--- src/rtl/alu_arb_pkg.sv ---
// ---------------------------------------------------------------------------
// alu_arb_pkg
//   Shared definitions for the two-requester ALU arbiter: the datapath width,
//   the ALU opcode constants and the sequencing FSM state encoding.
// ---------------------------------------------------------------------------
package alu_arb_pkg;

  // Operand/result width; the datapath is only built and checked for 8 bits.
  localparam int DATA_W = 8;

  // ALU opcodes as seen on reqN_op.
  localparam logic [1:0] OP_SUB = 2'b00;
  localparam logic [1:0] OP_ADD = 2'b01;
  localparam logic [1:0] OP_XOR = 2'b10;
  localparam logic [1:0] OP_SHL = 2'b11;

  // Capture -> execute -> respond sequencing.
  typedef enum logic [1:0] {
    ST_IDLE = 2'd0,
    ST_EXEC = 2'd1,
    ST_RESP = 2'd2
  } state_e;

endpackage

--- src/rtl/alu_core.sv ---
// ---------------------------------------------------------------------------
// alu_core
//   Purely combinational shared ALU datapath.
//   Ports:
//     a_i, b_i  operands (DATA_W bits)
//     op_i      opcode (OP_SUB, OP_ADD, OP_XOR, OP_SHL)
//     result_o  result, modulo 2^DATA_W
//     flag_o    carry for add, borrow for sub, 0 for xor and shl
// ---------------------------------------------------------------------------
module alu_core
  import alu_arb_pkg::*;
#(
  parameter int DATA_W = 8
) (
  input  logic [DATA_W-1:0] a_i,
  input  logic [DATA_W-1:0] b_i,
  input  logic [1:0]        op_i,
  output logic [DATA_W-1:0] result_o,
  output logic              flag_o
);

  logic [DATA_W:0] sumExt;
  logic [DATA_W:0] diffExt;

  // Both operands are zero-extended by one bit so the top bit of the sum is
  // the carry and the top bit of the difference is the borrow (set exactly
  // when a < b).
  assign sumExt  = {1'b0, a_i} + {1'b0, b_i};
  assign diffExt = {1'b0, a_i} - {1'b0, b_i};

  // Opcode select; shift-left ignores b and always reports flag 0.
  always_comb begin
    result_o = '0;
    flag_o   = 1'b0;
    case (op_i)
      OP_SUB: begin
        result_o = diffExt[DATA_W-1:0];
        flag_o   = diffExt[DATA_W];
      end
      OP_ADD: begin
        result_o = sumExt[DATA_W-1:0];
        flag_o   = sumExt[DATA_W];
      end
      OP_XOR: begin
        result_o = a_i ^ b_i;
      end
      default: begin
        result_o = {a_i[DATA_W-2:0], 1'b0};
      end
    endcase
  end

endmodule

--- src/rtl/alu_arbiter.sv ---
// ---------------------------------------------------------------------------
// alu_arbiter
//   Shares one ALU (alu_core) between two valid/ready requesters with
//   round-robin arbitration. A request is captured in IDLE, computed in EXEC
//   and held on the shared response channel in RESP until taken.
//   Ports:
//     clk, rst_n                 clock (rising edge), async active-low reset
//     reqN_valid/reqN_ready      request handshake of requester N (0, 1)
//     reqN_a, reqN_b, reqN_op    operands and opcode of requester N
//     rsp_valid/rsp_ready        response handshake
//     rsp_id, rsp_result, rsp_flag  issuing requester, result, carry/borrow
//     busy                       FSM is not in IDLE
//   Optional build macro ALU_ARB_STATS_EN adds grant_cnt0/grant_cnt1, per
//   requester saturating counts of accepted handshakes.
// ---------------------------------------------------------------------------
module alu_arbiter
  import alu_arb_pkg::*;
#(
  parameter int DATA_W  = 8,
  parameter bit RR_INIT = 1'b0
) (
  input  logic              clk,
  input  logic              rst_n,
  input  logic              req0_valid,
  output logic              req0_ready,
  input  logic [DATA_W-1:0] req0_a,
  input  logic [DATA_W-1:0] req0_b,
  input  logic [1:0]        req0_op,
  input  logic              req1_valid,
  output logic              req1_ready,
  input  logic [DATA_W-1:0] req1_a,
  input  logic [DATA_W-1:0] req1_b,
  input  logic [1:0]        req1_op,
  output logic              rsp_valid,
  input  logic              rsp_ready,
  output logic              rsp_id,
  output logic [DATA_W-1:0] rsp_result,
  output logic              rsp_flag,
  output logic              busy
`ifdef ALU_ARB_STATS_EN
  ,
  output logic [7:0]        grant_cnt0,
  output logic [7:0]        grant_cnt1
`endif
);

  state_e            state_q, state_d;
  logic              rrPtr_q, rrPtr_d;
  logic [DATA_W-1:0] opA_q, opA_d;
  logic [DATA_W-1:0] opB_q, opB_d;
  logic [1:0]        op_q, op_d;
  logic              id_q, id_d;
  logic [DATA_W-1:0] result_q, result_d;
  logic              flag_q, flag_d;
  logic              rspId_q, rspId_d;

  logic              grantId;
  logic              accept;
  logic [DATA_W-1:0] aluResult;
  logic              aluFlag;

  // The ALU only ever sees the captured operands, so request inputs may
  // change freely once the handshake has happened.
  alu_core #(
    .DATA_W (DATA_W)
  ) u_alu_core (
    .a_i      (opA_q),
    .b_i      (opB_q),
    .op_i     (op_q),
    .result_o (aluResult),
    .flag_o   (aluFlag)
  );

  // Grant selection: a lone requester always wins; on a tie the round-robin
  // pointer decides.
  always_comb begin
    grantId = 1'b0;
    if (req0_valid && req1_valid) begin
      grantId = rrPtr_q;
    end else if (req1_valid) begin
      grantId = 1'b1;
    end
  end

  assign req0_ready = (state_q == ST_IDLE) && req0_valid && !grantId;
  assign req1_ready = (state_q == ST_IDLE) && req1_valid && grantId;
  assign accept     = req0_ready || req1_ready;

  assign rsp_valid  = (state_q == ST_RESP);
  assign rsp_id     = rspId_q;
  assign rsp_result = result_q;
  assign rsp_flag   = flag_q;
  assign busy       = (state_q != ST_IDLE);

  // Next-state and register-update logic. The pointer only moves when a
  // response is consumed, and points away from the requester just served.
  always_comb begin
    state_d  = state_q;
    rrPtr_d  = rrPtr_q;
    opA_d    = opA_q;
    opB_d    = opB_q;
    op_d     = op_q;
    id_d     = id_q;
    result_d = result_q;
    flag_d   = flag_q;
    rspId_d  = rspId_q;
    case (state_q)
      ST_IDLE: begin
        if (accept) begin
          opA_d   = grantId ? req1_a  : req0_a;
          opB_d   = grantId ? req1_b  : req0_b;
          op_d    = grantId ? req1_op : req0_op;
          id_d    = grantId;
          state_d = ST_EXEC;
        end
      end
      ST_EXEC: begin
        result_d = aluResult;
        flag_d   = aluFlag;
        rspId_d  = id_q;
        state_d  = ST_RESP;
      end
      ST_RESP: begin
        if (rsp_ready) begin
          rrPtr_d = ~id_q;
          state_d = ST_IDLE;
        end
      end
      default: begin
        state_d = ST_IDLE;
      end
    endcase
  end

  // State and datapath registers; reset drops any in-flight operation.
  always_ff @(posedge clk or negedge rst_n) begin
    if (!rst_n) begin
      state_q  <= ST_IDLE;
      rrPtr_q  <= RR_INIT;
      opA_q    <= '0;
      opB_q    <= '0;
      op_q     <= OP_SUB;
      id_q     <= 1'b0;
      result_q <= '0;
      flag_q   <= 1'b0;
      rspId_q  <= 1'b0;
    end else begin
      state_q  <= state_d;
      rrPtr_q  <= rrPtr_d;
      opA_q    <= opA_d;
      opB_q    <= opB_d;
      op_q     <= op_d;
      id_q     <= id_d;
      result_q <= result_d;
      flag_q   <= flag_d;
      rspId_q  <= rspId_d;
    end
  end

`ifdef ALU_ARB_STATS_EN
  logic [7:0] grantCnt0_q, grantCnt0_d;
  logic [7:0] grantCnt1_q, grantCnt1_d;

  // Per-requester handshake counters that stick at 255 instead of wrapping.
  always_comb begin
    grantCnt0_d = grantCnt0_q;
    grantCnt1_d = grantCnt1_q;
    if (req0_ready && (grantCnt0_q != 8'hFF)) begin
      grantCnt0_d = grantCnt0_q + 8'd1;
    end
    if (req1_ready && (grantCnt1_q != 8'hFF)) begin
      grantCnt1_d = grantCnt1_q + 8'd1;
    end
  end

  always_ff @(posedge clk or negedge rst_n) begin
    if (!rst_n) begin
      grantCnt0_q <= 8'd0;
      grantCnt1_q <= 8'd0;
    end else begin
      grantCnt0_q <= grantCnt0_d;
      grantCnt1_q <= grantCnt1_d;
    end
  end

  assign grant_cnt0 = grantCnt0_q;
  assign grant_cnt1 = grantCnt1_q;
`endif

endmodule

--- config.mk ---
export PLATFORM = ihp-sg13g2
export DESIGN_NAME = alu_arbiter
export DESIGN_NICKNAME = d
export VERILOG_FILES = /design/src/rtl/alu_arb_pkg.sv /design/src/rtl/alu_core.sv /design/src/rtl/alu_arbiter.sv
export SDC_FILE = /design/constraint.sdc
export NUM_CORES = 1
export LEC_CHECK = 0
export ABC_AREA = 1
export BUFFER_PORTS_ARGS = -buffer_cell sg13g2_buf_2
export CAP_MARGIN = 30
export CORE_UTILIZATION = 50
export DETAILED_ROUTE_END_ITERATION = 8
export PLACE_DENSITY = 0.74
export SYNTH_ARGS = -nofsm -noshare
export SYNTH_HDL_FRONTEND = slang
export SYNTH_HIERARCHICAL = 1
export SYNTH_SLANG_ARGS = --single-unit
--- constraint.sdc ---
create_clock -name clk -period 1.4 [get_ports clk]
set_clock_uncertainty 0.2 [all_clocks]
set_input_delay 0.21 -clock clk [delete_from_list [all_inputs] [get_ports clk]]
set_output_delay 0.21 -clock clk [all_outputs]
set_load 0.005 [all_outputs]
Yosys cells after proc, flatten, opt, wreduce, memory -nomap -nowiden

Index checks and enable logic that the tools add are counted.

Bits in registers: 32
Output and inout port bits: 14

Mux-type cells: 10
Reductions and logical operators: 13
Bitwise gates (word level): 2
$add $sub $neg: 2
Equality and inequality tests: 6

Operator list:

| operator           | count |
|---|---|
| $pmux 8 s3         | 1 |
| $mux 8             | 2 |
| $add 8x8->9        | 1 |
| $sub 8x8->9        | 1 |
| $xor 8x8->8        | 1 |
| $mux 2             | 3 |
| $pmux 2 s3         | 1 |
| $reduce_and 2->1   | 3 |
| $logic_and 1x1->1  | 5 |
| $eq 2x1->1 const B | 2 |
| $eq 2x2->1 const B | 2 |
| $logic_not 2->1    | 2 |
| $mux 1             | 2 |
| $ne 2x1->1 const B | 1 |
| $ne 2x2->1 const B | 1 |
| $pmux 1 s2         | 1 |
| $reduce_bool 2->1  | 1 |
| $logic_not 1->1    | 1 |
| $logic_or 1x1->1   | 1 |
| $not 1->1          | 1 |

Depth between registers and ports, before layout

Gate-level depths: netlist of the first run.

Word-level depth: 7
Mapped depth: 17
Depth with buffers taken out: 17

Cells and area by module

Netlist of the first run, hierarchy kept.

Modules (own cells, without submodules):

| module      | seq. area each (µm²) | instances | area each (µm²) | cells each |
|---|---|---|---|---|
| alu_arbiter | 1567.6               | 1         | 2863.1          | 182 |
| alu_core    | 0.0                  | 1         | 1086.8          | 125 |

Worst setup path after synthesis of the first run

OpenSTA, ideal clock, no wires.

Path type: flip-flop to flip-flop
From: register opA_q[1]
To: register result_q[7], in the netlist rsp_result[7]
Buffers on the path: 0
Library setup time: 0.122 ns
Arrival time: 1.191 ns
Clock period less this slack: 1.512 ns
Stages on the path, launching flop included: 18
Setup slack: -0.112 ns
Cells stage by stage: dfrbpq_1 > xnor2_1 > nand2_2 > nand2_2 > nand2_2 > nand2_2 > nand2_2 > nand2_2 > nand2_2 > nand2_2 > nand2_2 > nand2_2 > nand2_2 > nand2_2 > nand2_2 > nand3_1 > nand3_1 > mux2_1

Word-level cells in the longest chain between the ends: 2
Elaborated cells on any way between the ends: 3

Ends and longest elaborated chain:

| what                                              | line                           | RTL |
|---|---|---|
| from (decl)                                       | alu_arbiter.sv:49              | `logic [DATA_W-1:0] opA_q, opA_d;` |
| from (signal assigned)                            | alu_arbiter.sv:150             | `opA_q <= opA_d;` |
| $add 8x8->9 / $sub 8x8->9 (equally long branches) | alu_core.sv:28, alu_core.sv:29 |  |
| $pmux 8 s3 *                                      | alu_core.sv:35                 | `case (op_i)` |
| via aluResult[7]                                  | alu_arbiter.sv:59              | `logic [DATA_W-1:0] aluResult;` |
| to (signal assigned)                              | alu_arbiter.sv:154             | `result_q <= result_d;` |
| to (decl)                                         | alu_arbiter.sv:53              | `logic [DATA_W-1:0] result_q, result_d;` |

Mark *: on every way through the listed nets, which the timed path passes. The rest lies on a longest branch.
A chain may end at the register's enable or synchronous reset.

Worst setup path in the final report of the first run

Same ends and word-level chain as after synthesis.

==> flow_summary.yaml, run 1 <==
power_and_ir_drop:
  combPwrFrac: 0.487
  swShare: 0.341
  irDropWorstVdd_uv: 8540
  pwr-share-clk: 0.101
  p_int_mw: 3.31
  p_sw_mw: 1.71
  power.leakage_nw: 187
  seqPwrFrac: 0.412
  power_per_cell_area_mw_per_mm2: 992
yosys:
  synthMuxAreaShare: 0.0413
  synth.yosys.seq_area_share: 0.397
  synth_xor_area_frac: 0.0257
  synth_compound_area_frac: 0.0551
  postSynthAreaPerCell_um2: 12.9
  ys_warn_count: 4
  synth_comb_area_leader: "simple AND/OR/NAND/NOR gates"
  ys_ff_latch: 32
  synthesis.nets: 348
  netlist_instances: 307
  yosysUniqueCellTypes: 18
  synth_area_mm2: 0.00395
  yosys.area_share.simple: 0.424
setup_path:
  crit_fanout: 5
  path_common_cell: "nand2_2"
  crit_path_start_kind: "register"
  slowest_delay_ns: 0.21
  crit_required_ns: 1.30
  critPathBufInv: 1
  crit_slowest_cell: "dfrbpq_2"
  cp.arrival_ns: 1.48
  crit_family: "simple AND/OR/NAND/NOR gates"
  cp-end-kind: "register"
  worstPathCellList: "buf_1, xnor2_1, nand2_2, nand2_2, nand2_2, nand2_2, nand2_2, nand2_2, nand2_2, nand2_2, nand2_2, nand2_2, nand2_2, nand2_2, nand2_2, nand3_1, nand3_1, mux2_1"
  path_class: "reg2reg"
sta:
  drv_slew: 0
  hold_viol: 0
  worst_pin_slew_ns: 0.210
  worst_slack_ns: -0.179
  fmax_mhz: 633
  fin_hold_ws_ns: 0.0196
  period_minus_slack_ns: 1.58
  slew_headroom: 0.916
  setup_viol: 5
  post-route-period-util: 1.13
  rsz0062_at_grt: "true"
  fanout_violations: 0
floorplan:
  die_area_mm2: 0.0153
  taps: 0
  fp.dieW_um: 124
  start_util: 0.514
  io_pins: 55
  core-area_mm2: 0.00768
  die_height_um: 124
  num_rows: 23
cells_and_area:
  final_cell_mix: "nand2_1, buf_1, buf_2, nand3_1, dfrbpq_1"
  num_antenna_cells: 0
  layout.nets: 469
  stdcell_area_mm2: 0.00506
  final_common_cell: "nand2_1"
  drive_gt1_frac: 0.229
  area_growth_pct: 28.0
status:
  violations: "negative setup slack"
  status: "finished, violations left"
global_routing:
  grt_max_degree: 9
  grt_use_total: 0.0720
  grt_pass1_vias: 2422
  antenna_found_initial: 0
  gr-total-overflow: 0
  grt_pass1_wl_mm: 12.8
detailed_routing:
  drc_errors: 0
  first_pass_iters: 4
  ant_nets: 0
  drt-total-wl_mm: 7.58
  drtIter0Drc: 121
  wl_per_cell_um: 17.5
  via_per_inst: 5.29
  via_count: 2292
job:
  maxCapViolCount: 0
placement:
  portBuffers: 54
  placed_area_mm2: 0.00478
  place_congestion: 0.572
  hpwl_mm: 6.14
clock_network:
  cts_root_buf: "buf_4"
  clk_pin_slew_ns: 0.04
  htree_levels: 3
  cts_buffer_depth: 2
  cts_tree: "done"
  cts-buffers-inserted: 9
  cts_sinks: 32
  clk_latency_ns: 0.22
min_path:
  min_path_type: "in2async"
## registers in the layout, summed over array words and instances, names as in the netlist
name and count:
opB_q 8, op_q 2, id_q 1, rrPtr_q 1, rsp_result 8, rsp_flag 1
opA_q 8, state_q 2, rsp_id 1
## routing by layer
metal	routed length, um	up-vias	GRT usage
Metal1	-	1274	-
Metal2	3660	985	0.171
Metal3	3720	33	0.122
Metal4	204	0	0.000923
Metal5	0	-	0
## cells by family (layout without fill, tap and decap cells)
logic type / Yosys count / count (layout)
AO/OA/AOI/OAI: 24 / 24
XOR/XNOR: 7 / 7
buffers and inverters: 32 / 158
flip-flops: 32 / 32
multiplexers: 9 / 9
AND/OR/NAND/NOR: 203 / 203
## Yosys cell counts
master	instances	area, um2
nand2_1	108	784
nand3_1	58	526
dfrbpq_1	32	1570
inv_1	21	114
nand2_2	18	196
o21ai_1	13	118
a21oi_1	11	99.8
mux2_1	9	163
nand2b_1	9	81.6
buf_2	7	63.5
nor2_1	6	43.5
xnor2_1	6	87.1
buf_1	3	21.8
nand3b_1	2	25.4
buf_8	1	23.6
nor2_2	1	10.9
nor3_1	1	9.07
xor2_1	1	14.5
## power groups by stage
stage	registers, mW	clock network, mW	logic (mW)
floorplan	2.05	0	1.58
global placement	2.07	0	2.28
detailed placement	2.08	0	2.33
CTS	2.07	0.522	2.40
global route	2.11	0.567	2.76
finish	2.07	0.505	2.44
## final timing paths
kind | cells after the start | to | slack, ns | start
setup / recovery | 18 | rsp_result[7] | -0.18 | opA_q[1]
hold / removal | 1 | rsp_id | 0.02 | rst_n
setup reg to reg | 18 | rsp_result[7] | -0.18 | opA_q[1]
hold reg to reg | 1 | rrPtr_q | 0.08 | id_q
max in group asynchronous | 2 | opB_q[7] | 0.70 | rst_n
min in group clk | 5 | opA_q[7] | 0.04 | req0_a[7]
## area by class of cell
type / instances / area [um2]
repair buffers: 121 / 1000
clock buffers: 16 / 181
fillers: 437 / 2620
inverters: 21 / 118
multi-input cells: 243 / 2180
flip-flops and latches: 32 / 1580
## worst register-to-register path, stage delays in order, from the launching register on
cell and delay, ns:
dfrbpq_2 0.21, buf_1 0.08, xnor2_1 0.11, nand2_2 0.07, nand2_2 0.04, nand2_2 0.05
nand2_2 0.04, nand2_2 0.05, nand2_2 0.04, nand2_2 0.05, nand2_2 0.04, nand2_2 0.06
nand2_2 0.05, nand2_2 0.06, nand2_2 0.04, nand2_2 0.04, nand3_1 0.04, nand3_1 0.08
mux2_1 0.12
## per-stage QoR
stage          setup TNS, ns  setup slack, ns  std cells  total power [mW]   util
2_1_floorplan         -0.220          -0.0968        307              3.64      -
3_5_place_dp          -0.322           -0.123        410              4.41  0.623
3_3_place_gp          -0.174          -0.0848        410              4.35  0.623
4_1_cts               -0.451           -0.128        435              4.99  0.656
5_1_grt                -1.28           -0.336        433              5.44  0.659
6_report              -0.557           -0.179        433              5.02  0.659
## timing repair
item,4_1_cts,5_1_grt
resized for setup,2,10
hold endpoints to repair,2,0
pin swaps,5,11
hold buffers,1,0
setup buffers,8,3
endpoints found under the setup margin,4,6
No activity file was read; power rests on OpenSTA's default activity.
==> inputs of run 2 (changes only) <==
--- a/config.mk
+++ b/config.mk
@@ -8,6 +8,7 @@
 export ABC_AREA = 1
 export BUFFER_PORTS_ARGS = -buffer_cell sg13g2_buf_2
 export CAP_MARGIN = 30
+export CORE_ASPECT_RATIO = 1.25
 export CORE_UTILIZATION = 50
 export DETAILED_ROUTE_END_ITERATION = 8
 export PLACE_DENSITY = 0.74
==> run 2 against run 1 <==
The run still ends with negative setup slack unresolved. Worst setup slack worse by 0.011 ns. Clock-buffer cell count stayed put. Clock power is 4% higher. Critical path depth decreased by 2. Worst hold slack gained 0.0051 ns. Power rose by 4.3%. Register-to-register slack about the same. Highest routed layer unchanged.
==> flow_summary.yaml, run 2 (synthesis gave the netlist of run 1 again) <==
status:
  status: "finished, violations left"
  violations: "negative setup slack"
cells_and_area:
  seq_area_mm2: 0.00158
  layout.nets: 478
  final_common_cell: "nand2_1"
  fill_cells: 407
  drive_gt1_frac: 0.222
  multiInputGateArea_mm2: 0.00218
  final_cells: 442
  utilization: 0.685
  final_cell_mix: "nand2_1, buf_1, buf_2, nand3_1, dfrbpq_1"
  area_growth_pct: 29.9
  num_antenna_cells: 0
  stdcell_area_mm2: 0.00513
global_routing:
  grt_pass1_wl_mm: 13.6
  grt_use_total: 0.0775
  grt_pass1_vias: 2402
  antenna_found_initial: 0
  gr-total-overflow: 0
  grt_max_degree: 9
detailed_routing:
  dr_wl_metal4_um: 363
  via_count: 2351
  via_per_inst: 5.32
  wl_per_cell_um: 18.7
  drc_errors: 0
  wl_metal2_mm: 4.42
  maxUsedRoutingLayer: "Metal4"
  route.metal3.wl_mm: 3.50
  first_pass_iters: 4
  drtIter0Drc: 153
  ant_nets: 0
  drt-total-wl_mm: 8.28
power_and_ir_drop:
  irDropWorstVdd_uv: 7910
  power_per_cell_area_mw_per_mm2: 1020
  power.leakage_nw: 172
sta:
  rsz0062_at_grt: "true"
  drv_slew: 0
  period_minus_slack_ns: 1.59
  worst_slack_ns: -0.190
  fanout_violations: 0
  post-route-period-util: 1.14
  setup_viol: 4
  fmax_mhz: 629
  hold_viol: 0
  slew_headroom: 0.915
  worst_pin_slew_ns: 0.214
setup_path:
  cp.arrival_ns: 1.49
  path_class: "reg2reg"
  slowest_delay_ns: 0.19
  crit_fanout: 3
  crit_slowest_cell: "dfrbpq_2"
  crit_required_ns: 1.30
  path_common_cell: "nand2_2"
  crit_path_start_kind: "register"
  worstPathCellList: "xor2_1, buf_1, inv_2, nand2_2, nand2_2, nand2_2, nand2_2, nand2_2, nand2_2, nand2_2, nand2_2, nand2_2, nand3_1, nand3_1, nand3_1, mux2_1"
  cp-end-kind: "register"
floorplan:
  taps: 0
  num_rows: 25
  fp.dieW_um: 114
  die_area_mm2: 0.0154
  core-area_mm2: 0.00748
  start_util: 0.528
  die_height_um: 134
  io_pins: 55
placement:
  placed_area_mm2: 0.00478
  numPlacedInstances: 411
  portBuffers: 54
  place_congestion: 0.543
  hpwl_mm: 6.64
clock_network:
  clk_pin_slew_ns: 0.05
  htree_levels: 3
  cts_buffer_depth: 2
  cts-buffers-inserted: 9
  cts_tree: "done"
  clk_latency_ns: 0.22
  cts_root_buf: "buf_4"
  cts_sinks: 32
min_path:
  min_path_type: "in2async"
job:
  maxCapViolCount: 0
==> run 2: changes by cell type in the layout (fill, tap and decap cells not counted) <==
| cell | previous run | this run |
|---|---|---|
| buf_8 | 0 | 1 |
| buf_4 | 10 | 9 |
| buf_1 | 67 | 76 |
| inv_1 | 19 | 20 |
| inv_2 | 2 | 1 |
==> run 2: layout make-up <==
cell class              instances  share of cell area
flip-flops and latches         32               0.307
multi-input cells             243               0.425
inverters                      21              0.0226
clock buffers                  16              0.0354
repair buffers                130               0.210
==> run 2: what timing repair did <==
action / CTS / global route
hold buffers: 1 / 0
pin swaps: 6 / 13
setup endpoints to repair: 4 / 10
setup buffers: 19 / 8
gates resized for setup: 4 / 10
endpoints found under the hold margin: 1 / 0
==> run 2: critical path: cells and delay by family, from the launching register on <==
kind,cells,cell delay [ns]
AND/OR/NAND/NOR,12,0.67
buffers and inverters,2,0.13
flip-flops,1,0.19
multiplexers,1,0.13
XOR/XNOR,1,0.13
==> run 2: path summary, 6_finish.rpt <==
kind	startpoint	endpoint	slack, ns	cells past startpoint
max	opB_q[2]	rsp_result[7]	-0.19	16
min	rst_n	rsp_result[1]	0.02	1
max reg2reg	opB_q[2]	rsp_result[7]	-0.19	16
min reg2reg	id_q	rrPtr_q	0.09	1
max in group asynchronous	rst_n	id_q	0.69	2
min in group clk	req0_b[2]	opB_q[2]	0.04	5
==> run 2: per-layer routing <==
layer	GRT usage	vias up
Metal1	-	1284
Metal3	0.119	56
Metal4	0.00213	0
Metal5	0	-
Metal2	0.196	1011
==> run 2: where the power goes <==
part,internal (mW),total (mW),switching (mW)
clock,0.291,0.525,0.233
combinational,1.24,2.63,1.39
sequential,1.87,2.08,0.203
total,3.41,5.23,1.82
==> run 2: through the flow <==
stage	total power, mW	hold slack (ns)	setup TNS (ns)	worst slack, ns
floorplan	3.64	0.0574	-0.220	-0.0968
global placement	4.40	0.0726	-0.219	-0.0769
detailed placement	4.48	0.0668	-0.412	-0.153
CTS	5.19	0.0257	-0.533	-0.132
global route	5.66	0.00837	-0.996	-0.286
finish	5.23	0.0248	-0.463	-0.190
==> inputs of run 3 (changes only) <==
==> constraint.sdc (replaced) <==
create_clock -name clk -period 1.4 [get_ports clk]
set_clock_uncertainty 0.2 [all_clocks]
set_input_delay 0.14 -clock clk [delete_from_list [all_inputs] [get_ports clk]]
set_output_delay 0.14 -clock clk [all_outputs]
set_load 0.005 [all_outputs]
==> run 3 against run 2 <==
The flow still finishes with violations (negative setup slack). Cell count increased by 11%. Clock power decreased by 4%. Design area increased by 13%. First-iteration DRC count increased by 24%. Sequential power about the same. Largest cell class unchanged. Critical endpoint unchanged. Fmax increased by 2.1%. Combinational power increased by 7%.
==> flow_summary.yaml, run 3 (synthesis gave the netlist of run 1 again) <==
global_routing:
  gr-total-overflow: 0
  antenna_found_initial: 0
  grt_use_total: 0.0931
  grt_pass1_vias: 2691
  grt_max_degree: 9
  grt_pass1_wl_mm: 15.9
clock_network:
  cts_sinks: 32
  cts_root_buf: "buf_4"
  htree_levels: 3
  clk_latency_ns: 0.22
  cts-buffers-inserted: 9
  cts_tree: "done"
  cts_buffer_depth: 2
  clk_pin_slew_ns: 0.04
sta:
  fanout_violations: 0
  worst_slack_ns: -0.157
  worst_pin_slew_ns: 0.211
  post-route-period-util: 1.11
  hold_viol: 0
  rsz0062_at_grt: "true"
  tns_ns: -0.534
  drv_slew: 0
  period_minus_slack_ns: 1.56
  slew_headroom: 0.916
  setup_viol: 5
  fmax_mhz: 642
floorplan:
  start_util: 0.528
  core-area_mm2: 0.00748
  fp.dieW_um: 114
  die_area_mm2: 0.0154
  taps: 0
  num_rows: 25
  io_pins: 55
  die_height_um: 134
power_and_ir_drop:
  power_per_cell_area_mw_per_mm2: 932
  swShare: 0.351
  seqPwrFrac: 0.385
  p_int_mw: 3.50
  irDropWorstVdd_uv: 13500
  p_total_mw: 5.39
  combPwrFrac: 0.521
  pwr-share-clk: 0.094
  power.leakage_nw: 151
  p_sw_mw: 1.89
detailed_routing:
  wl_per_cell_um: 20.1
  drc_errors: 0
  via_count: 2641
  first_pass_iters: 4
  via_per_inst: 5.40
  ant_nets: 0
  drtIter0Drc: 190
  drt-total-wl_mm: 9.84
setup_path:
  crit_fanout: 3
  timing.rr.start: "opA_q[2]"
  crit_path_start_kind: "register"
  reg2reg_depth: 12
  cp-end-kind: "register"
  path_common_cell: "nand3_1"
  worstPathCellList: "xor2_1, nand3_1, nand3_1, nand3_1, nand3_1, nand3_1, nand2_2, nand2_2, xnor2_1, nand2_1, nand3_1, mux2_1"
  cp.arrival_ns: 1.45
  crit_slowest_cell: "dfrbpq_2"
  critPathBufInv: 0
  path_class: "reg2reg"
  crit_required_ns: 1.30
  crit_family: "simple AND/OR/NAND/NOR gates"
  r2r-end: "rsp_result[7]"
  r2r_slack_ns: -0.16
  slowest_delay_ns: 0.19
cells_and_area:
  layout.nets: 525
  area_growth_pct: 46.3
  final_common_cell: "nand2_1"
  num_antenna_cells: 0
  drive_gt1_frac: 0.198
  utilization: 0.772
  final_cells: 489
  fill_cells: 329
  final_cell_mix: "nand2_1, buf_1, buf_2, nand3_1, dlygate4sd3_1"
placement:
  portBuffers: 54
  hpwl_mm: 6.54
  place_congestion: 0.543
  dp_worst_setup_slack_ns: -0.133
  numPlacedInstances: 417
status:
  violations: "negative setup slack"
  status: "finished, violations left"
min_path:
  hold_path_startpoint: "req1_a[2]"
  hold_depth: 5
  min_path_type: "in2reg"
  holdPathEnd: "opA_q[2]"
job:
  maxCapViolCount: 0
[run 3: power by group through the flow]
stage / Clock, mW / Combinational (mW) / Sequential (mW)
finish: 0.506 / 2.81 / 2.07
floorplan: 0 / 1.58 / 2.05
detailed placement: 0 / 2.40 / 2.08
global route: 0.563 / 3.18 / 2.12
global placement: 0 / 2.35 / 2.07
CTS: 0.517 / 2.75 / 2.07
[run 3: routing by layer]
metal	track usage	up-vias	routed length (um)
Metal5	0	-	3
Metal4	0.00881	4	743
Metal3	0.145	116	4150
Metal2	0.228	1142	4940
Metal1	-	1379	-
[run 3: tightest hold or removal path: cells and delay by family]
family | cells | cell delay, ns
simple gates | 4 | 0.20
buf+inv | 1 | 0.06
[run 3: area by class of cell]
class,instances,area (um2),area share
clock buffers,16,181,0.0314
inverters,21,114,0.0198
multi-input cells,243,2180,0.377
flip-flops and latches,32,1580,0.273
repair buffers,177,1730,0.299
[run 3: through the flow]
| stage | hold slack [ns] | instance area (um2) |
|---|---|---|
| 2_1_floorplan | 0.0210 | 3950 |
| 3_3_place_gp | 0.0706 | 4820 |
| 3_5_place_dp | 0.0679 | 4820 |
| 4_1_cts | 0.000521 | 5810 |
| 5_1_grt | 0.0314 | 5780 |
| 6_report | 0.0228 | 5780 |
[run 3: repair_timing]
action,4_1_cts,5_1_grt
pin swaps,9,6
endpoints found under the hold margin,22,0
setup endpoints to repair,4,8
hold buffers,37,0
resized for setup,7,6
setup buffers,27,5
[run 3: worst max path at each step]
stage	startpoint	cells past startpoint	to
floorplan	opA_q[1]	17	rsp_result[7]
global placement	opB_q[2]	12	rsp_result[7]
detailed placement	opA_q[2]	12	rsp_result[7]
CTS	opA_q[2]	12	rsp_result[7]
global route	opA_q[2]	12	rsp_result[7]
finish	opA_q[2]	12	rsp_result[7]
